===== src/rtl/multicycle_sequencer.sv =====
// Multi-cycle FETCH/DECODE/EXEC/MEM/WB sequencer for the single-issue RV32I core.
// Performance counters are built only when PERF_CNT_EN is defined; otherwise the ports read 0.
//
// state  | meaning
// IDLE   | waiting for i_start (i_halt blocks the start)
// FETCH  | imem request pending; IR captured on ready
// DECODE | latch decoded strobes; trap on illegal
// EXEC   | resolve branch, route to MEM or WB
// MEM    | dmem request pending; store retires on ready
// WB     | register write and PC update
// TRAP   | terminal until reset; cause held
module multicycle_sequencer #(
  parameter int TIMEOUT = 16,
  parameter int CNT_W   = 32
) (
  input  logic             i_clk,
  input  logic             i_rst_n,
  input  logic             i_start,
  input  logic             i_halt,
  input  logic             i_reg_write,
  input  logic             i_mem_read,
  input  logic             i_mem_write,
  input  logic             i_branch,
  input  logic             i_jump,
  input  logic             i_illegal,
  input  logic             i_alu_zero,
  input  logic             i_imem_ready,
  input  logic             i_dmem_ready,
  output logic             o_imem_req,
  output logic             o_ir_load,
  output logic             o_dmem_req,
  output logic             o_dmem_we,
  output logic             o_rf_we,
  output logic             o_pc_we,
  output logic             o_pc_sel,
  output logic [2:0]       o_state,
  output logic             o_trap,
  output logic [1:0]       o_trap_cause,
  output logic [CNT_W-1:0] o_cycle_cnt,
  output logic [CNT_W-1:0] o_instret
);

  localparam int TMO_W = (TIMEOUT > 0) ? $clog2(TIMEOUT + 1) : 1;

  typedef enum logic [2:0] {
    S_IDLE   = 3'd0,
    S_FETCH  = 3'd1,
    S_DECODE = 3'd2,
    S_EXEC   = 3'd3,
    S_MEM    = 3'd4,
    S_WB     = 3'd5,
    S_TRAP   = 3'd6
  } state_t;

  state_t           state_q, state_d;
  state_t           next_fetch;
  logic [1:0]       cause_q, cause_d;
  logic [TMO_W-1:0] tmo_q, tmo_d;
  logic             tmo_hit;
  logic             rw_q, mr_q, mw_q, br_q, jp_q;

  // An instruction boundary is the only place a halt takes effect.
  assign next_fetch = i_halt ? S_IDLE : S_FETCH;
  assign tmo_hit    = (TIMEOUT != 0) && (tmo_q == TMO_W'(TIMEOUT - 1));

  always_ff @(posedge i_clk or negedge i_rst_n) begin
    if (!i_rst_n) begin
      state_q <= S_IDLE;
      cause_q <= 2'b00;
      tmo_q   <= '0;
      rw_q    <= 1'b0;
      mr_q    <= 1'b0;
      mw_q    <= 1'b0;
      br_q    <= 1'b0;
      jp_q    <= 1'b0;
    end else begin
      state_q <= state_d;
      cause_q <= cause_d;
      tmo_q   <= tmo_d;
      if (state_q == S_DECODE) begin
        rw_q <= i_reg_write;
        mr_q <= i_mem_read;
        mw_q <= i_mem_write;
        br_q <= i_branch;
        jp_q <= i_jump;
      end
    end
  end

  // Counter only advances while a request waits; any other cycle clears it.
  always_comb begin
    tmo_d = '0;
    if ((state_q == S_FETCH && !i_imem_ready) || (state_q == S_MEM && !i_dmem_ready))
      tmo_d = tmo_q + TMO_W'(1);
  end

  always_comb begin
    state_d    = state_q;
    cause_d    = cause_q;
    o_imem_req = 1'b0;
    o_ir_load  = 1'b0;
    o_dmem_req = 1'b0;
    o_dmem_we  = 1'b0;
    o_rf_we    = 1'b0;
    o_pc_we    = 1'b0;
    o_pc_sel   = 1'b0;
    case (state_q)
      S_IDLE: begin
        if (i_start && !i_halt) state_d = S_FETCH;
      end
      S_FETCH: begin
        o_imem_req = 1'b1;
        if (i_imem_ready) begin
          o_ir_load = 1'b1;
          state_d   = S_DECODE;
        end else if (tmo_hit) begin
          state_d = S_TRAP;
          cause_d = 2'b10;
        end
      end
      S_DECODE: begin
        if (i_illegal) begin
          state_d = S_TRAP;
          cause_d = 2'b01;
        end else begin
          state_d = S_EXEC;
        end
      end
      S_EXEC: begin
        if (br_q) begin
          o_pc_we  = 1'b1;
          o_pc_sel = i_alu_zero;
          state_d  = next_fetch;
        end else if (mr_q || mw_q) begin
          state_d = S_MEM;
        end else if (jp_q || rw_q) begin
          state_d = S_WB;
        end else begin
          o_pc_we = 1'b1;
          state_d = next_fetch;
        end
      end
      S_MEM: begin
        o_dmem_req = 1'b1;
        o_dmem_we  = mw_q;
        if (i_dmem_ready) begin
          if (mr_q) begin
            state_d = S_WB;
          end else begin
            o_pc_we = 1'b1;
            state_d = next_fetch;
          end
        end else if (tmo_hit) begin
          state_d = S_TRAP;
          cause_d = 2'b11;
        end
      end
      S_WB: begin
        o_rf_we  = 1'b1;
        o_pc_we  = 1'b1;
        o_pc_sel = jp_q;
        state_d  = next_fetch;
      end
      S_TRAP: begin
        state_d = S_TRAP;
      end
      default: begin
        state_d = S_IDLE;
      end
    endcase
  end

  assign o_state      = state_q;
  assign o_trap       = (state_q == S_TRAP);
  assign o_trap_cause = cause_q;

`ifdef PERF_CNT_EN
  logic [CNT_W-1:0] cycle_q, instret_q;

  always_ff @(posedge i_clk or negedge i_rst_n) begin
    if (!i_rst_n) begin
      cycle_q   <= '0;
      instret_q <= '0;
    end else begin
      if (state_q != S_IDLE && state_q != S_TRAP) cycle_q <= cycle_q + CNT_W'(1);
      if (o_pc_we) instret_q <= instret_q + CNT_W'(1);
    end
  end

  assign o_cycle_cnt = cycle_q;
  assign o_instret   = instret_q;
`else
  assign o_cycle_cnt = '0;
  assign o_instret   = '0;
`endif

endmodule

===== config.mk =====
export PLATFORM = ihp-sg13g2
export DESIGN_NAME = multicycle_sequencer
export DESIGN_NICKNAME = d
export VERILOG_FILES = /design/src/rtl/multicycle_sequencer.sv
export SDC_FILE = /design/constraint.sdc
export NUM_CORES = 1
export LEC_CHECK = 0
export BUFFER_PORTS_ARGS = -buffer_cell sg13g2_buf_2
export CAP_MARGIN = 15
export CORE_MARGIN = 35
export CORE_UTILIZATION = 44
export CTS_BUF_LIST = sg13g2_buf_2 sg13g2_buf_4 sg13g2_buf_8
export CTS_CLUSTER_DIAMETER = 50
export DETAILED_ROUTE_END_ITERATION = 16
export PLACE_DENSITY_LB_ADDON = 0.25
export SLEW_MARGIN = 20
export SYNTH_ARGS = -nofsm -noshare
export SYNTH_HDL_FRONTEND = slang
export SYNTH_SLANG_ARGS = --single-unit

===== constraint.sdc =====
create_clock -name i_clk -period 1.28 [get_ports i_clk]
set_input_delay 0.384 -clock i_clk [delete_from_list [all_inputs] [get_ports i_clk]]
set_output_delay 0.384 -clock i_clk [all_outputs]
set_load 0.01 [all_outputs]

Word level (Yosys, flattened, before mapping)
Cells that the tools add are included.
{"block": "classes", "shift": 0, "eq_ne": 13, "n_addsub": 1, "n_reduce_logical": 12, "order_cmp": 0, "multipliers": 0, "n_div": 0, "n_mux": 32, "n_bitwise": 0}
{"cell": "two-way mux 3 bit", "n": 9}
{"cell": "one-hot mux 3 bit (7 select lines)", "n": 1}
{"cell": "two-way mux 1 bit", "n": 13}
{"cell": "!= test 2 bit, second input constant", "n": 6}
{"cell": "two-way mux 2 bit", "n": 5}
{"cell": "== test 3 bit, second input constant", "n": 3}
{"cell": "== test 3 x 2 -> 1 bit, second input constant", "n": 2}
{"cell": "one-hot mux 2 bit (3 select lines)", "n": 1}
{"cell": "AND reduction 6 bit", "n": 1}
{"cell": "adder 5 x 1 -> 5 bit, second input constant", "n": 1}
{"cell": "== test 5 x 4 -> 1 bit, second input constant", "n": 1}
{"cell": "two-way mux 5 bit", "n": 1}
{"cell": "== test 3 x 1 -> 1 bit, second input constant", "n": 1}
{"cell": "logical AND 1 bit", "n": 3}
{"cell": "logical NOT 1 bit", "n": 3}
{"cell": "logical NOT 3 bit", "n": 1}
{"cell": "logical OR 1 bit", "n": 3}
{"cell": "one-hot mux 1 bit (3 select lines)", "n": 1}
{"cell": "nonzero test 3 bit", "n": 1}
{"cell": "one-hot mux 1 bit (2 select lines)", "n": 1}
{"block": "totals", "inputBits": 13, "ram_bits": 0, "memories": 0, "ff_bits": 15, "word_cells": 66, "latchBits": 0, "rom_bits": 0, "out_inout_bits": 77}

Depth between registers and ports, before layout
Gate-level depths: netlist of run 1.
{"block": "depth", "word_depth": 5, "mapped_depth": 7, "depth_no_buf": 5}

Least setup slack after synthesis of run 1
OpenSTA, ideal clock, no wires.
{"block": "synth_timing", "path_kind": "register -> output", "startpoint": "register state_q[2], in the netlist o_state[2]", "endpoint": "output port o_ir_load", "path_slack_ps": 207, "arrival_time_ps": 689, "path_stages_with_launch": 4, "path_buffers": 0, "cell_sequence": "dfrbpq_1 > nand2b_1 > nor2_1 > and2_1"}
{"block": "synth_between", "elab_chain_len": 2}
{"item": "start: declaration", "line": "55", "rtl": "state_t state_q, state_d;"}
{"item": "start signal: assignment", "line": "77", "rtl": "state_q <= state_d;"}
{"item": "== test 3 x 1 -> 1 bit", "line": "107", "rtl": "case (state_q)"}
{"item": "two-way mux 1 bit", "line": "107"}
{"item": "end: declaration", "line": "30", "rtl": "output logic o_ir_load,"}
No other way between the ends.

Final worst setup path of run 1
{"block": "layout_timing", "startpoint": "register state_q[1], in the netlist o_state[1]", "endpoint": "output port o_pc_sel"}
{"block": "layout_between", "elab_chain_len": 2}
{"item": "== test 3 bit / == test 3 x 2 -> 1 bit (equally long branches)", "line": "107"}
{"item": "one-hot mux 1 bit (2 select lines) (*)", "line": "107"}
{"item": "end: declaration", "line": "35", "rtl": "output logic o_pc_sel,"}
Every way passes the cells marked *; elsewhere a longest branch is shown, timed or not.

==> reports/results.txt, run 1 <==
CP max stage cell = dfrbpq_2
slowest stage delay, CP = 0.22 ns
Max Cap Viol = 0
final setup TNS = 0 ns
row count = 17
grt Metal2 use = 9.41%
worst hold path class = reg -> reg
die area = 0.0191 mm²
Final Setup Violations = 0
ANT cells = 0
RSZ-0062 raised after global routing = true
Placed Cells incl. Taps = 195
final hold violations = 0
largest net degree at the start of global routing = 9
# DRC = 0
Comb power frac = 40.5%
clock skew = 0.0115 ns
Clk pwr share = 10.2%
DP Wirelength = 5.47 mm
nets = 227
worst-skew pair later-pin latency = 0.19 ns
leading area contributor after synthesis = dfrbpq_1
register-to-register setup slack = 0.16 ns
core area = 0.00438 mm²
Yosys top cell area share = 35.8%
Lkg Pwr = 125 nW
synthesized cell area = 0.00205 mm²
First-pass DRT Iterations = 4
vias after detailed routing = 988
Final period util = 97.3%
tap cells = 0
critical path arrival = 0.86 ns
grt ovf = 0
Routed WL = 6.48 mm
CTS Buf Count = 5
Port Buffers = 25
synthesis warning total = 1
Initial Util = 46.9%
CP Cell Sequence = nor2b_2 > nand3_1 > a21oi_1 > buf_2
setup ws final = 0.0344 ns
CTS tree = done
slew margin rel. = 90.5%
CTS hold repair buffers = 0
first-pass GRT wire length = 8.51 mm
Max VDD drop = 5.41 mV
synth unique cells = 28
Ports = 90
sequential share of power = 49.3%
vias in the first global route = 1069
Metal4 usage = 0%
Setup crit end kind = primary output
Buf/Inv on CP = 1
Worst Path Required = 0.90 ns
initial antenna violation count = 0
post-route cell area = 0.00246 mm²
DR WL/cell = 30.4 µm
f_max = 0.803 GHz
ANT nets after route = 0
Filler cells = 268
fin util = 56.2%
Worst-Margin Slew = 0.237 ns
Post-Layout Cell Count = 213
pre-CTS setup slack = 0.0745 ns
gpl congestion = 0.561
Tmin final = 1.25 ns
top-count cell post-synth = buf_1
Psw = 0.623 mW
register area share after synthesis = 35.8%
clock-pin transition on the worst setup and hold timing paths = 0.05 ns
GR Util All Layers = 4.35%
clk sinks = 15
cell family with most CP delay = simple AND/OR/NAND/NOR gates
critical path class = reg -> out
Commonest cells post-synth = 64 x buf_1, 15 x dfrbpq_1, 14 x nor2_1, 13 x o21ai_1, 8 x inv_1
area post-placement = 0.00228 mm²
synthesized flop and latch total = 15
crit path max fanout = 6
top cells by area, synth = dfrbpq_1 36%, buf_1 23%, o21ai_1 5.7%, nor2_1 5.0%, mux2_1 3.5%
Die Wd = 138 µm
hold_ws = 0.292 ns
ratio of cells with drive above 1 in the final layout = 22.5%
status = finished clean
syn_area_per_cell = 12.3 µm²
PwrDens = 759 mW/mm²
Design Power = 1.87 mW
H-tree levels = 2
pins over their fanout limit = 0
GRT Max-Usage Layer = Metal2
Internal Pwr Total = 1.24 mW
Area Overhead vs Synth = 20.0%
Syn Inst Count = 167
Metal3 Resource Use GR = 8.06%
Bufs on Longest Clock Path = 2
Vias/cell = 4.64
switch share = 33.3%
DRT iter0 DRCs = 51
clk root buf = buf_2
startpoint types = register
Die H = 138 µm
top_reg_cell synth = dfrbpq_1
Slew Viols, Final = 0
==> cell type report <==
cell class | count | area (µm²) | area share, %
Inverter | 8 | 43.5 | 1.77
Sequential cell | 15 | 744 | 30.2
Clock inverter | 1 | 5.44 | 0.221
Tie cell | 64 | 464 | 18.9
Clock buffer | 5 | 45.4 | 1.84
Multi-Input combinational cell | 76 | 784 | 31.8
Timing Repair Buffer | 44 | 376 | 15.3
==> per-layer routing <==
metal,wire length [µm],up-vias
Metal4,131,0
Metal3,3190,34
Metal5,0,-
Metal2,3160,435
Metal1,-,519
==> registers in the layout (all words and copies together) (netlist names) <==
signal	flops
mr_q	1
rw_q	1
o_state	3
o_trap_cause	2
jp_q	1
mw_q	1
br_q	1
tmo_q	5
==> worst register-to-register path, stage delays in order, from the launching register on <==
cell and delay [ns]:
dfrbpq_2 0.22, nor2b_2 0.16, buf_1 0.09, and2_1 0.15, buf_1 0.19, mux2_1 0.20
==> path summary, 6_finish.rpt <==
path                            cells past startpoint             from         endpoint
worst max-delay path                                4       o_state[1]         o_pc_sel
worst min-delay path                                2  o_trap_cause[1]  o_trap_cause[1]
worst max register to register                      5       o_state[1]             jp_q
worst min register to register                      2  o_trap_cause[1]  o_trap_cause[1]
max in group asynchronous                           2          i_rst_n         tmo_q[1]
min in group asynchronous                           1          i_rst_n             mr_q
==> repair_timing <==
| action | in CTS | in global routing |
|---|---|---|
| setup buffers | 1 | 11 |
| setup endpoints to repair | 4 | 5 |
| resized for setup | 7 | 7 |
| endpoints found under the hold margin | 0 | 0 |
| pin swaps | 0 | 3 |
==> logic make-up (layout without fill, tap and decap cells) <==
group	Yosys count	in the layout	synth area share, %
XOR/XNOR	4	4	2.83
other	1	64	0.354
multiplexers	4	4	3.54
AO/OA/AOI/OAI	25	25	12.0
AND/OR/NAND/NOR	43	43	18.4
buffers and inverters	75	58	27.1
flip-flops	15	15	35.8
==> power groups by stage <==
stage               Clock, mW  Sequential, mW  Combinational, mW
detailed placement          0           0.919              0.613
global placement            0           0.915              0.605
global route            0.221           0.934              0.848
finish                  0.190           0.922              0.756
floorplan                   0           0.895              0.489
CTS                     0.196           0.921              0.633
==> cell usage in the layout (no fill, tap or decap), drive strengths merged <==
cell type / Yosys / final
nand2: 4 / 4
buf: 67 / 49
nand3: 3 / 3
a21oi: 8 / 8
and2: 5 / 5
nor2: 15 / 15
nand4: 1 / 1
mux2: 4 / 4
or2: 2 / 2
xnor2: 1 / 1
tielo: 1 / 64
a221oi: 2 / 2
o21ai: 13 / 13
nor2b: 3 / 3
a22oi: 2 / 2
nor3: 3 / 3
xor2: 3 / 3
nor4: 1 / 1
inv: 8 / 9
nand2b: 3 / 3
dfrbpq: 15 / 15
and3: 3 / 3
Power figures use the tool's default switching activity.
==> inputs of run 2 (changes only) <==
--- a/config.mk
+++ b/config.mk
@@ -7,9 +7,11 @@
 export LEC_CHECK = 0
 export BUFFER_PORTS_ARGS = -buffer_cell sg13g2_buf_2
 export CAP_MARGIN = 15
+export CELL_PAD_IN_SITES_DETAIL_PLACEMENT = 0
+export CELL_PAD_IN_SITES_GLOBAL_PLACEMENT = 1
 export CORE_MARGIN = 35
-export CORE_UTILIZATION = 44
-export CTS_BUF_LIST = sg13g2_buf_2 sg13g2_buf_4 sg13g2_buf_8
+export CORE_UTILIZATION = 31
+export CTS_BUF_LIST = sg13g2_buf_8
 export CTS_CLUSTER_DIAMETER = 50
 export DETAILED_ROUTE_END_ITERATION = 16
 export PLACE_DENSITY_LB_ADDON = 0.25
==> run 2 against run 1 <==
Wire length is 2.8% lower. First-iteration DRC count grew 5.9%. Cell count decreased by 3.3%. Largest cell class unchanged. Highest routed layer unchanged. Non-clock buffer count shrank 7. Maximum frequency grew 1.4%. Register-to-register slack improved by 0.02 ns. Global-route usage fell by 0.72 points. Critical path depth is the same. Worst hold slack got worse by 0.010 ns. Critical path type unchanged.
==> reports/results.txt, run 2 (same netlist as run 1, synthesis figures left out) <==
status = finished clean
WL Metal3 = 3.00 mm (-6.0%)
largest net degree at the start of global routing = 9 (unchanged)
Max VDD drop = 4.80 mV (-11%)
GR Util All Layers = 3.62% (-0.72 points)
Routed WL = 6.30 mm (-2.8%)
Die H = 151 µm (+9.5%)
Lkg Pwr = 235 nW (+88%)
RSZ-0062 raised after global routing = true
hold_ws = 0.282 ns (-0.0102 ns)
setup ws final = 0.0521 ns (+0.0177 ns)
vias after detailed routing = 923 (-6.6%)
critical path arrival = 0.84 ns (-0.02 ns)
DRT Metal2 WL = 3.28 mm (+4.0%)
most frequent cells in the layout = 64 x tielo, 27 x buf_2, 14 x dfrbpq_1
worst-skew pair later-pin latency = 0.14 ns (-0.05 ns)
Top reg by flops = tmo_q
DR WL Metal4 = 16 µm (-88%)
Setup crit end kind = primary output
Bufs on Longest Clock Path = 2 (unchanged)
crit path max fanout = 7 (+1)
critical path class = reg -> out
pins over their fanout limit = 0 (unchanged)
ANT cells = 0 (unchanged)
# DRC = 0 (unchanged)
Ports = 90 (unchanged)
worst hold path class = reg -> reg
f_max = 0.814 GHz (+1.4%)
slew margin rel. = 91.3% (+0.78 points)
DR WL/cell = 30.6 µm (+0.51%)
DRT iter0 DRCs = 54 (+5.9%)
first-pass GRT wire length = 8.71 mm (+2.4%)
clk sinks = 15 (unchanged)
Worst Path Required = 0.90 ns (about the same)
ratio of cells with drive above 1 in the final layout = 18.9% (-3.6 points)
Initial Util = 33.5% (-13 points)
grt ovf = 0 (unchanged)
CTS Buf Count = 5 (unchanged)
gpl congestion = 0.536 (-4.5%)
Buf/Inv on CP = 2 (+1)
slowest stage delay, CP = 0.24 ns (+0.02 ns)
H-tree levels = 2 (unchanged)
Port Buffers = 25 (unchanged)
First-pass DRT Iterations = 4 (unchanged)
tap cells = 0 (unchanged)
final hold violations = 0 (unchanged)
startpoint types = register
vias in the first global route = 1029 (-3.7%)
Final Setup Violations = 0 (unchanged)
Vias/cell = 4.48 (-3.4%)
Max Cap Viol = 0 (unchanged)
cell family with most CP delay = simple AND/OR/NAND/NOR gates
initial antenna violation count = 0 (unchanged)
Clk pwr share = 20.7% (+11 points)
commonest non-fill, non-tap cell in the layout = tielo
Die Wd = 151 µm (+9.5%)
max reg flops = 5 (unchanged)
pre-CTS setup slack = 0.0624 ns (-0.0121 ns)
Worst-Margin Slew = 0.217 ns (-0.0197 ns)
DP Wirelength = 5.65 mm (+3.3%)
switch share = 30.5% (-2.9 points)
post-route cell area = 0.00245 mm² (-0.29%)
Area Overhead vs Synth = 19.6%
CTS tree = done
CP Cell Sequence = nand2b_1 > nor2_1 > buf_1 > buf_2
sequential share of power = 45.2% (-4.1 points)
Psw = 0.613 mW (-1.6%)
nets = 220 (-3.1%)
Internal Pwr Total = 1.40 mW (+12%)
Comb power frac = 34.1% (-6.4 points)
core area = 0.00613 mm² (+40%)
ANT nets after route = 0 (unchanged)
final setup TNS = 0 ns (unchanged)
PwrDens = 819 mW/mm² (+8.0%)
CP max stage cell = dfrbpq_1
Slew Viols, Final = 0 (unchanged)
Tmin final = 1.23 ns (-0.0177 ns)
clock-pin transition on the worst setup and hold timing paths = 0.02 ns (-0.03 ns)
fin util = 40.0% (-16 points)
Final period util = 95.9% (-1.4 points)
Filler cells = 418 (+56%)
clk root buf = buf_8
row count = 20 (+3)
area post-placement = 0.00231 mm² (+1.2%)
die area = 0.0229 mm² (+20%)
CTS hold repair buffers = 0 (unchanged)
clock skew = 0.000583 ns (-0.0109 ns)
run 2: tightest hold or removal path: cells and delay by family (launching register included):
| family | cells | cell delay (ns) |
|---|---|---|
| flops | 1 | 0.17 |
| compound gates | 2 | 0.07 |
run 2: path summary, 6_finish.rpt:
kind / cells past startpoint / endpoint / from / slack (ns)
setup reg to reg: 5 / rw_q / o_state[1] / 0.18
min in group asynchronous: 1 / br_q / i_rst_n / 0.50
hold reg to reg: 2 / o_trap_cause[1] / o_trap_cause[1] / 0.28
setup / recovery: 4 / o_imem_req / o_state[0] / 0.05
hold / removal: 2 / o_trap_cause[1] / o_trap_cause[1] / 0.28
max in group asynchronous: 2 / o_trap_cause[0] / i_rst_n / 0.58
run 2: layout make-up:
class                           count  area [µm²]  area share (%)
Multi-Input combinational cell     76         769            31.3
Clock inverter                      1        5.44           0.222
Sequential cell                    15         737            30.0
Clock buffer                        5         118            4.80
Tie cell                           64         464            18.9
Inverter                            8        43.5            1.77
Timing Repair Buffer               37         318            12.9
run 2: what timing repair did:
item | in CTS | in global routing
resized for setup | 0 | 5
setup buffers | 0 | 1
endpoints found under the setup margin | 0 | 5
endpoints found under the hold margin | 0 | 0
run 2: per-layer routing:
layer,global-route usage [%],vias up,part of all wire (%)
Metal1,-,504,-
Metal2,8.40,411,52
Metal3,6.30,8,48
Metal4,0,0,0.25
Metal5,0,-,0
run 2: metrics by stage:
step / power, mW / std cells
2_1_floorplan: 1.38 / 230
3_3_place_gp: 1.56 / 199
3_5_place_dp: 1.57 / 199
4_1_cts: 2.00 / 205
5_1_grt: 2.15 / 206
6_report: 2.01 / 206
run 2: power groups by stage:
stage / registers [mW] / logic (mW) / clock network (mW)
global placement: 0.906 / 0.656 / 0
CTS: 0.904 / 0.664 / 0.427
finish: 0.909 / 0.686 / 0.417
global route: 0.926 / 0.780 / 0.445
detailed placement: 0.908 / 0.660 / 0
floorplan: 0.895 / 0.489 / 0
==> inputs of run 3 (changes only) <==
==> constraint.sdc (replaced) <==
create_clock -name i_clk -period 1.28 [get_ports i_clk]
set_input_delay 0.384 -clock i_clk [delete_from_list [all_inputs] [get_ports i_clk]]
set_output_delay 0.384 -clock i_clk [all_outputs]
set_load 0.02 [all_outputs]
==> run 3 against run 2 <==
Cell count grew 0.49%. Die area is the same. Non-clock buffer count rose by 1. Wire length is 1.1% lower. Critical endpoint unchanged. Setup slack worse by 0.015 ns. Count of clock-buffer cells in the layout unchanged. Critical path type unchanged. Sequential share of layout area increased by 0.096 points. Core utilization hardly changed. Total power rose by 3.4%. First-iteration DRC count fell by 31%. Worst hold slack lost 0.0015 ns.
==> reports/results.txt, run 3 (same netlist as run 1, synthesis figures left out) <==
register-to-register setup slack = 0.18 ns (about the same)
DRT iter0 DRCs = 37 (-31%)
Ports = 90 (unchanged)
Design Power = 2.08 mW (+3.4%)
pre-CTS setup slack = 0.0446 ns (-0.0179 ns)
CP Cell Sequence = nand2b_1 > nor2_1 > buf_1 > buf_2
Final Setup Violations = 0 (unchanged)
Tmin final = 1.24 ns (+0.0151 ns)
setup ws final = 0.0370 ns (-0.0151 ns)
Lkg Pwr = 238 nW (+1.0%)
largest net degree at the start of global routing = 9 (unchanged)
critical path arrival = 0.86 ns (+0.02 ns)
row count = 20 (unchanged)
f_max = 0.805 GHz (-1.2%)
grt ovf = 0 (unchanged)
initial antenna violation count = 0 (unchanged)
critical path class = reg -> out
CP max stage cell = dfrbpq_1
Top reg by flops = tmo_q
hold_ws = 0.281 ns (-0.00146 ns)
GR Util All Layers = 3.54% (-0.087 points)
tap cells = 0 (unchanged)
# DRC = 0 (unchanged)
nets = 221 (+0.45%)
PwrDens = 848 mW/mm² (+3.5%)
DR WL/cell = 30.1 µm (-1.6%)
core area = 0.00613 mm² (unchanged)
vias in the first global route = 1004 (-2.4%)
Routed WL = 6.23 mm (-1.1%)
Die Wd = 151 µm (unchanged)
Area Overhead vs Synth = 19.5% (about the same)
pins over their fanout limit = 0 (unchanged)
commonest non-fill, non-tap cell in the layout = tielo
Initial Util = 33.5% (unchanged)
max reg flops = 5 (unchanged)
final hold violations = 0 (unchanged)
First-pass DRT Iterations = 4 (unchanged)
H-tree levels = 2 (unchanged)
DR top layer = Metal4
ANT nets after route = 0 (unchanged)
CTS Buf Count = 5 (unchanged)
die area = 0.0229 mm² (unchanged)
Setup crit end kind = primary output
Final period util = 97.1% (+1.2 points)
clock skew = 0.00125 ns (+0.000666 ns)
DRT Metal2 WL = 3.26 mm (-0.67%)
fin util = 40.0% (about the same)
Bufs on Longest Clock Path = 2 (unchanged)
WL Metal3 = 2.96 mm (-1.4%)
CTS tree = done
post-route cell area = 0.00245 mm² (about the same)
startpoint types = register
clk sinks = 15 (unchanged)
vias after detailed routing = 924 (+0.11%)
worst-skew pair later-pin latency = 0.14 ns (about the same)
CTS hold repair buffers = 0 (unchanged)
DR WL Metal4 = 9 µm (-44%)
ANT cells = 0 (unchanged)
area post-placement = 0.00231 mm² (unchanged)
Port Buffers = 25 (unchanged)
clock-pin transition on the worst setup and hold timing paths = 0.02 ns (about the same)
status = finished clean
Die H = 151 µm (unchanged)
DP Wirelength = 5.56 mm (-1.5%)
Vias/cell = 4.46 (-0.38%)
RSZ-0062 raised after global routing = true
crit path max fanout = 7 (unchanged)
slew margin rel. = 91.1% (-0.18 points)
Worst-Margin Slew = 0.222 ns (+0.00449 ns)
ratio of cells with drive above 1 in the final layout = 18.4% (-0.57 points)
Worst Path Required = 0.90 ns (about the same)
clk root buf = buf_8
Max Cap Viol = 0 (unchanged)
worst hold path class = reg -> reg
most frequent cells in the layout = 64 x tielo, 27 x buf_2, 13 x nor2_1, 13 x o21ai_1, 13 x dfrbpq_1
slowest stage delay, CP = 0.24 ns (about the same)
Slew Viols, Final = 0 (unchanged)
gpl congestion = 0.534 (-0.32%)
Max VDD drop = 6.19 mV (+29%)
first-pass GRT wire length = 8.42 mm (-3.3%)
[run 3: cell count changes in the layout (fill, tap and decap cells not counted)]
| cell | before | now |
|---|---|---|
| nor2b_2 | 2 | 1 |
| buf_1 | 10 | 11 |
| dfrbpq_2 | 1 | 2 |
| nor3_2 | 1 | 0 |
| nor3_1 | 2 | 3 |
| dfrbpq_1 | 14 | 13 |
| nor2b_1 | 1 | 2 |
[run 3: cell type report]
type / instances / area [µm²]
Clock buffer: 5 / 118
Tie cell: 64 / 464
Sequential cell: 15 / 738
Fill cell: 405 / 3680
Inverter: 8 / 43.5
Multi-Input combinational cell: 76 / 758
Clock inverter: 1 / 5.44
Timing Repair Buffer: 38 / 325
[run 3: critical path, delay by kind of cell, from the launching register on]
| family | cells | cell delay (ns) |
|---|---|---|
| buf+inv | 2 | 0.22 |
| flops | 1 | 0.24 |
| simple gates | 2 | 0.26 |
[run 3: final timing paths]
check / start / endpoint / cells after the start
max reg2reg: o_state[2] / rw_q / 6
min reg2reg: o_trap_cause[1] / o_trap_cause[1] / 2
min in group asynchronous: i_rst_n / tmo_q[3] / 1
min: o_trap_cause[1] / o_trap_cause[1] / 2
max: o_state[0] / o_imem_req / 4
max in group asynchronous: i_rst_n / o_trap_cause[0] / 2
[run 3: through the flow]
step	setup TNS, ns	std cells
after CTS	0	205
after floorplan	0	230
after global routing	-0.0606	207
final	0	207
after global placement	0	199
after detailed placement	0	199
[run 3: per-layer routing]
layer,vias up,track usage [%]
Metal5,-,0
Metal4,0,0
Metal3,4,6.09
Metal2,413,8.27
Metal1,507,-
[run 3: what timing repair did]
| action | CTS | global route |
|---|---|---|
| setup buffers | 0 | 2 |
| resized for setup | 2 | 2 |
| endpoints found under the setup margin | 3 | 6 |
[run 3: power by group]
group | switching, mW | internal [mW]
registers | 0.0873 | 0.825
logic | 0.462 | 0.288
clock network | 0.129 | 0.289
total | 0.679 | 1.40
